[config.mk]
export PLATFORM = ihp-sg13g2
export DESIGN_NAME = st2bus_pack
export DESIGN_NICKNAME = d
export VERILOG_FILES = /design/src/rtl/st2bus_pack.sv
export SDC_FILE = /design/constraint.sdc
export NUM_CORES = 2
export LEC_CHECK = 0
export BUFFER_PORTS_ARGS = -buffer_cell sg13g2_buf_2
export CAP_MARGIN = 20
export CORE_AREA = 24 24 640 643
export CTS_CLUSTER_DIAMETER = 40
export DETAILED_ROUTE_END_ITERATION = 8
export DIE_AREA = 0 0 664 667
export HOLD_SLACK_MARGIN = 0.12
export PLACE_DENSITY = 0.84
export SLEW_MARGIN = 25
export SYNTH_ARGS = -nofsm -noshare
export SYNTH_HDL_FRONTEND = slang
export SYNTH_SLANG_ARGS = --single-unit
[constraint.sdc]
create_clock -name clk -period 1.9 [get_ports clk]
set_input_delay 0.095 -clock clk [delete_from_list [all_inputs] [get_ports clk]]
set_output_delay 0.095 -clock clk [all_outputs]
set_load 0.01 [all_outputs]
[src/rtl/st2bus_pack.sv]
// Packs an 8-bit sop/eop framed byte stream LSB-first into BUS_W words behind a show-ahead FIFO.
// Optional ST2BUS_STATS_EN adds saturating pkt_cnt / err_cnt outputs.
module st2bus_pack #(
    parameter int ST            = 8,
    parameter int BUS_W         = 512,
    parameter int BYTES_PER_PKT = 128,
    parameter int FIFO_DEPTH    = 4
) (
    input  logic             clk,
    input  logic             rst_n,
    input  logic [ST-1:0]    st_data,
    input  logic             st_valid,
    input  logic             st_sop,
    input  logic             st_eop,
    output logic             st_ready,
    output logic [BUS_W-1:0] bus_data,
    output logic             bus_sop,
    output logic             bus_eop,
    output logic             bus_valid,
    input  logic             bus_ready,
`ifdef ST2BUS_STATS_EN
    output logic [15:0]      pkt_cnt,
    output logic [15:0]      err_cnt,
`endif
    output logic             pkt_err
);

    localparam int LANES  = BUS_W / ST;
    localparam int LANE_W = $clog2(LANES);
    localparam int CNT_W  = $clog2(BYTES_PER_PKT);
    localparam int PTR_W  = $clog2(FIFO_DEPTH);
    localparam int OCC_W  = PTR_W + 1;

    typedef enum logic [1:0] {IDLE, PACK, DISCARD} state_t;

    state_t             state_p0, state_nxt;
    logic [CNT_W-1:0]   byte_cnt_p0, byte_cnt_nxt, cnt_eff;
    logic [LANE_W-1:0]  lane;
    logic [BUS_W-1:0]   word_p0, word_nxt;
    logic               orphan_p0, orphan_nxt;
    logic               accept, start, pack_beat, last_byte;
    logic               push, push_sop, pop, err_nxt;

    logic [BUS_W-1:0]      fifo_data [FIFO_DEPTH];
    logic [FIFO_DEPTH-1:0] fifo_sop, fifo_eop;
    logic [PTR_W-1:0]      wr_ptr, rd_ptr;
    logic [OCC_W-1:0]      occ, occ_nxt;

    // Stage 0: beat classification and lane placement
    assign accept    = st_valid & st_ready;
    assign start     = accept & st_sop;
    assign pack_beat = start | (accept & (state_p0 == PACK));
    assign cnt_eff   = start ? '0 : byte_cnt_p0;
    assign lane      = cnt_eff[LANE_W-1:0];
    assign last_byte = (cnt_eff == CNT_W'(BYTES_PER_PKT - 1));
    assign push      = pack_beat & (st_eop | (lane == LANE_W'(LANES - 1)));
    assign push_sop  = ((cnt_eff >> LANE_W) == '0);

    // A new packet always starts from a zero word, so stale partial data never leaks
    always_comb begin
        word_nxt = start ? '0 : word_p0;
        word_nxt[int'(lane) * ST +: ST] = st_data;
    end

    always_comb begin
        state_nxt    = state_p0;
        byte_cnt_nxt = byte_cnt_p0;
        orphan_nxt   = orphan_p0;
        err_nxt      = 1'b0;
        if (pack_beat) begin
            orphan_nxt = 1'b0;
            err_nxt    = (st_sop & (state_p0 == PACK)) | (st_eop ^ last_byte);
            if (st_eop) begin
                state_nxt    = IDLE;
                byte_cnt_nxt = '0;
            end else if (last_byte) begin
                state_nxt    = DISCARD;
                byte_cnt_nxt = '0;
            end else begin
                state_nxt    = PACK;
                byte_cnt_nxt = cnt_eff + CNT_W'(1);
            end
        end else if (accept) begin
            case (state_p0)
                IDLE: begin
                    err_nxt    = ~orphan_p0;
                    orphan_nxt = ~st_eop;
                end
                DISCARD: begin
                    if (st_eop) state_nxt = IDLE;
                end
                default: ;
            endcase
        end
    end

    always_ff @(posedge clk or negedge rst_n) begin
        if (!rst_n) begin
            state_p0    <= IDLE;
            byte_cnt_p0 <= '0;
            orphan_p0   <= 1'b0;
            pkt_err     <= 1'b0;
        end else begin
            state_p0    <= state_nxt;
            byte_cnt_p0 <= byte_cnt_nxt;
            orphan_p0   <= orphan_nxt;
            pkt_err     <= err_nxt;
        end
    end

    always_ff @(posedge clk) begin
        if (pack_beat) word_p0 <= push ? '0 : word_nxt;
    end

    // Stage 1: show-ahead word FIFO
    assign pop       = bus_valid & bus_ready;
    assign occ_nxt   = occ + OCC_W'(push) - OCC_W'(pop);
    assign bus_valid = (occ != '0);
    assign bus_data  = bus_valid ? fifo_data[rd_ptr] : '0;
    assign bus_sop   = bus_valid & fifo_sop[rd_ptr];
    assign bus_eop   = bus_valid & fifo_eop[rd_ptr];

    always_ff @(posedge clk) begin
        if (push) begin
            fifo_data[wr_ptr] <= word_nxt;
            fifo_sop[wr_ptr]  <= push_sop;
            fifo_eop[wr_ptr]  <= st_eop | last_byte;
        end
    end

    // st_ready is a register so bus_ready never reaches it combinationally
    always_ff @(posedge clk or negedge rst_n) begin
        if (!rst_n) begin
            wr_ptr   <= '0;
            rd_ptr   <= '0;
            occ      <= '0;
            st_ready <= 1'b0;
        end else begin
            if (push) wr_ptr <= wr_ptr + PTR_W'(1);
            if (pop)  rd_ptr <= rd_ptr + PTR_W'(1);
            occ      <= occ_nxt;
            st_ready <= (occ_nxt < OCC_W'(FIFO_DEPTH));
        end
    end

`ifdef ST2BUS_STATS_EN
    function automatic logic [15:0] sat_inc(input logic [15:0] v);
        return (v == 16'hFFFF) ? v : v + 16'd1;
    endfunction

    always_ff @(posedge clk or negedge rst_n) begin
        if (!rst_n) begin
            pkt_cnt <= '0;
            err_cnt <= '0;
        end else begin
            if (push & st_eop & last_byte) pkt_cnt <= sat_inc(pkt_cnt);
            if (err_nxt)                   err_cnt <= sat_inc(err_cnt);
        end
    end
`endif

endmodule

* Yosys cells after proc, flatten, opt, wreduce, memory -nomap -nowiden
Memory sizes are Yosys's and may differ from the RTL's.
Index checks and enable logic that the tools add are counted.
** Storage, ports and cells
- Register bits after elaboration :: 539
- Memories :: 1
- Input port bits :: 14
- Output and inout bits :: 517
- RAM bits :: 2048
** Operators by class
- Order comparisons :: 4
- Equality and inequality tests :: 4
- Add/subtract/negate cells :: 6
- Shifts and indexed selects :: 2
- Muxes and demuxes :: 28
- Reduce and logical (&&, ||, !) cells :: 10
- Bitwise gates (word level) :: 15
** Memory list
- fifo_data :: words 4, bits a word 512, rd ports 1, clocked after memory_dff 0, wr ports 1, line 44 : logic [BUS_W-1:0] fifo_data [FIFO_DEPTH];
** Operator list (number)
- $mux 512 :: 2
- $bwmux 512 :: 1
- $shift 8x33->512 const A :: 1
- $shiftx 8x33->512 :: 1
- $neg 9->33 :: 1
- $mux 7 :: 3
- $mux 2 :: 6
- $mux 1 :: 11
- $and 1x1->1 :: 8
- $bwmux 4 :: 2
- $reduce_bool 2->1 :: 4
- $add 7x1->7 const B :: 1
- $eq 7x7->1 const B :: 1
- $logic_not 7->1 :: 1
- $eq 6x6->1 const B :: 1
- $lt 2x3->1 const B :: 2
- $add 2x1->2 const B :: 2
- $bmux 1 s2 :: 2
- $or 1x1->1 :: 4
- $add 3x1->3 :: 1
- $lt 3x3->1 const B :: 1
- $reduce_and 3->1 :: 1
- $reduce_bool 3->1 :: 1
- $sub 3x1->3 :: 1
- other kinds (9) :: 10

* Longest topological paths before layout
- Word-level depth :: 9
- Gate-level depth with buffers :: 14
- Gate-level depth less buffers :: 6

* Worst setup path after synthesis
No wires, ideal clock.
- Path type :: register to register
- Start point :: reg byte_cnt_p0[2]
- End point :: mem fifo_data[0][441]
- Clock period less this slack :: 1.544 ns
- Path buffers :: 8
- Path slack :: 0.356 ns
- Cell stages (with the launch flop) :: 14
- Library setup time :: 0.130 ns
- Data required time :: 1.770 ns
- Data arrival time :: 1.414 ns
- Cells stage by stage :: dfrbpq_1 > buf_16 > and3_2 > buf_2 > nand4_1 > buf_4 > a21oi_2 > buf_8 > nand3_1 > buf_4 > buf_16 > buf_16 > buf_16 > o21ai_1
** On the way
- Word-level cells in the longest chain between the ends :: 6
- Elaborated cells between the ends (all ways) :: 10
** Ends and longest elaborated chain
- from (decl) :: line 37 : logic [CNT_W-1:0] byte_cnt_p0, byte_cnt_nxt, cnt_eff;
- from (signal assigned) :: line 105 : byte_cnt_p0 <= byte_cnt_nxt;
- $mux 7 * :: line 53 : assign cnt_eff = start ? '0 : byte_cnt_p0;
- parallel branches: the longest is 5 deep, another holds $neg 9->33
- to (decl) :: line 44
Mark *: on every way between the ends.

* Final worst setup path
- Start point :: reg byte_cnt_p0[1]
- End point :: mem fifo_data[1][266]
The elaborated chain is that of the path after synthesis.

==> summary.txt <==
Run status
  • Run status: finished, violations left
  • Failing checks: max-fanout violations, negative setup slack

Cells and area
  • Area grow syn2layout: 23.3%
  • Design Area, Final: around 280,000 sq um
  • Number of nets in the layout: ~15k
  • Final std cells w/o fill: 15.5k
  • Share of cells above drive strength 1: between 10% and 20%

Power and ir drop
  • Peak supply drop: between 30 and 40 mV
  • P_leak: between 8000 and 9000 nW
  • Power Dens Cells: between 600 and 700 nW/um^2

Synth
  • Top cell type's share of synthesized area: 55.1%
  • Synth Flop Type: dfrbpq_1
  • Post-synthesis sequential area ratio: a little under three fifths
  • Yosys top cell by area: dfrbpq_1
  • Unique masters post-synth: 39
  • Cells after Synth: roughly 11k
  • Synthesis-stage register bit count: about 2.6k
  • Synth Warn #: 1
  • Synth top area cells: dfrbpq_1 (55%), mux4_1 (8.5%), o21ai_1 (7.6%), nand2_1 (6.4%), mux2_1 (4.1%)
  • Top cells by count, synth: dfrbpq_1 (2,587), nand2_1 (2,042), o21ai_1 (1,930)
  • Mapped cell area: 230,000 sq um
  • Mean Syn Cell Area: approximately 21 sq um
  • Most frequent cell after synthesis: dfrbpq_1

Hold path
  • Hold Path Class: flip-flop to flip-flop

CTS
  • H-tree levels: 6
  • Cts bufs inserted: just over 500
  • Clock transition at path regs: 20 ps
  • Worst-Skew Late Latency: around 490 ps
  • Max clock buf depth: 4
  • CTS tree: done
  • Clock sink total: between 2k and 3k
  • Root Buffer: buf_16

Global routing
  • First-pass GRT wire length: 850,000 microns
  • Overflow after GRT: 0
  • Largest net degree at the start of global routing: 17
  • Initial antenna violation count: 3
  • Number of global-route vias before repair: about 100k
  • Gr usage total: ~17%

Routing
  • Iter 0 DRT Violations: roughly 13k
  • Vias per cell: between 7 and 8
  • Metal4 wire length: 88,800 microns
  • Post-route ant nets: 0
  • Via count: between 100k and 150k
  • Metal2 wire length: 308,000 microns
  • Avg WL per Cell: 43.3 microns
  • DRC Markers: 0
  • Drt pass-1 iters: 5
  • Metal3 wire len: about 260,000 microns
  • Routed wire length: roughly 670,000 microns

Setup path
  • Crit path kind: flip-flop to flip-flop
  • Critical path capture point type: flip-flop
  • Critical Path RT: ~2200 ps
  • CP Max Fanout: 8
  • Startpoint Class: flip-flop
  • Critical Path AT: between 2000 and 2500 ps

Timing
  • Max-slew violation count: 0
  • Setup repair after global routing missed its margin: yes
  • Final worst slack: -167 ps
  • Pins over their fanout limit: 2
  • F_max: between 400 and 500 MHz
  • Final period utilization: 109%
  • Worst relative slew slack: 76.4%
  • Final Hold Violating Endpoints: 0
  • Final min period: 2070 ps
  • Final clock skew: 21.5 ps
  • Slew @ Worst Pin: 592 ps
  • Setup violations, final: about 290
  • Hold slack final: approximately 280 ps

Die
  • Die Ht: approximately 670 microns
  • # IOs: around 530
  • Row count: ~160
  • Initial Utilization: approximately three fifths
  • Full die area: 443,000 sq um
  • CORE AREA: about 380,000 sq um
  • N_taps: 0
  • Die Wd: 664 microns

Placement
  • Port bufs: 530
  • Placed cells: about 14k
  • Placed Area: roughly 250,000 sq um
  • GPL Wtd Cong: ~0.59
  • HPWL Detailed: a little over 400,000 microns

Job
  • Max capacitance violation total: 0
## what timing repair did
action,in CTS,in global routing
hold endpoints to repair,140,0
hold buffers,14,0
gates resized for setup,403,520
setup endpoints to repair,1269,2462
setup buffers,72,188
pin swaps,55,228
## cells in the final DEF (no fill, tap or decap), types with 19 or more instances in the layout
master,Yosys,routed
mux2_1,515,514
inv_1,122,202
o21ai_1,1930,1930
buf_2,497,977
tiehi,1,2568
a21oi_1,161,121
nand3_1,94,94
a21oi_2,41,81
nand2_1,2042,2028
buf_1,384,925
buf_16,192,666
nor3_1,32,26
a21o_1,105,105
a22oi_1,463,463
inv_4,0,47
and2_2,0,29
buf_8,159,245
dfrbpq_1,2587,2578
and2_1,670,641
nand2_2,6,20
mux4_1,514,514
nor2_1,73,64
nor2_2,10,19
inv_2,1,98
nand2b_1,107,103
buf_4,245,296
## through the flow
step           setup slack [ps]  util, %  TNS, ps  total power, mW
5_1_grt                    -235     74.8   -50620              178
2_1_floorplan               356        -        0             98.1
3_3_place_gp              -89.9     64.7    -5570              101
3_5_place_dp               -274     64.7   -22200              102
4_1_cts                    -126     73.2   -12900              170
6_report                   -167     74.8   -10720              175
## flip-flops by register name (all words and copies together), names as in the netlist
register	flops
fifo_eop	4
state_p0	2
fifo_data	2048
wr_ptr	2
orphan_p0	1
word_p0	512
byte_cnt_p0	7
rd_ptr	2
st_ready	1
fifo_sop	4
pkt_err	1
occ	3
## logic make-up (layout without fill, tap and decap cells)
logic type             count (synthesis)  after routing  share of synthesized area (%)
buffers and inverters               1600           3470                           10.4
flip-flops                          2587           2587                           55.1
multiplexers                        1029           1029                           12.6
AO/OA/AOI/OAI                       2701           2701                           11.3
AND/OR/NAND/NOR                     3095           3095                           10.6
XOR/XNOR                               5              5                         0.0315
other                                  1           2574                        0.00315
## power breakdown
group | switching [mW] | internal [mW]
Sequential | 0.497 | 75.3
Combinational | 13.3 | 19.8
Clock | 21.2 | 45.1
## metal layers
metal	part of all wire (%)	GRT usage, %	vias up
Metal1	-	-	46500
Metal2	46	40.4	53100
Metal3	39	25.1	9544
Metal4	13	2.22	568
Metal5	1.2	0.424	-
## critical path, stage by stage, from the launching register on
cell      delay (ps)
dfrbpq_2         210
buf_1             80
buf_2            110
o21ai_1          190
nand2_2          120
nor3_2           160
buf_8            120
buf_1            130
and2_1           140
buf_4            160
a22oi_1          150
buf_4            150
o21ai_1          180
## cell type report
type	instances	area, sq um
Timing Repair Buffer	2509	29600
Tie cell	2568	18600
Fill cell	12800	95800
Sequential cell	2587	127000
Clock buffer	614	26500
Multi-Input combinational cell	6830	79800
Antenna cell	6	32.7
Clock inverter	224	1650
Inverter	123	671
## final timing paths
kind,startpoint,endpoint,slack (ps),cells past startpoint
setup reg to reg,byte_cnt_p0[1],fifo_data[1][266],-170,12
hold reg to reg,fifo_data[1][11],fifo_data[1][11],280,2
setup / recovery,byte_cnt_p0[1],fifo_data[1][266],-170,12
max in group asynchronous,rst_n,byte_cnt_p0[4],1020,4
hold / removal,fifo_data[1][11],fifo_data[1][11],280,2
min in group asynchronous,rst_n,occ[0],300,2
(Power assumes the default switching activity.)
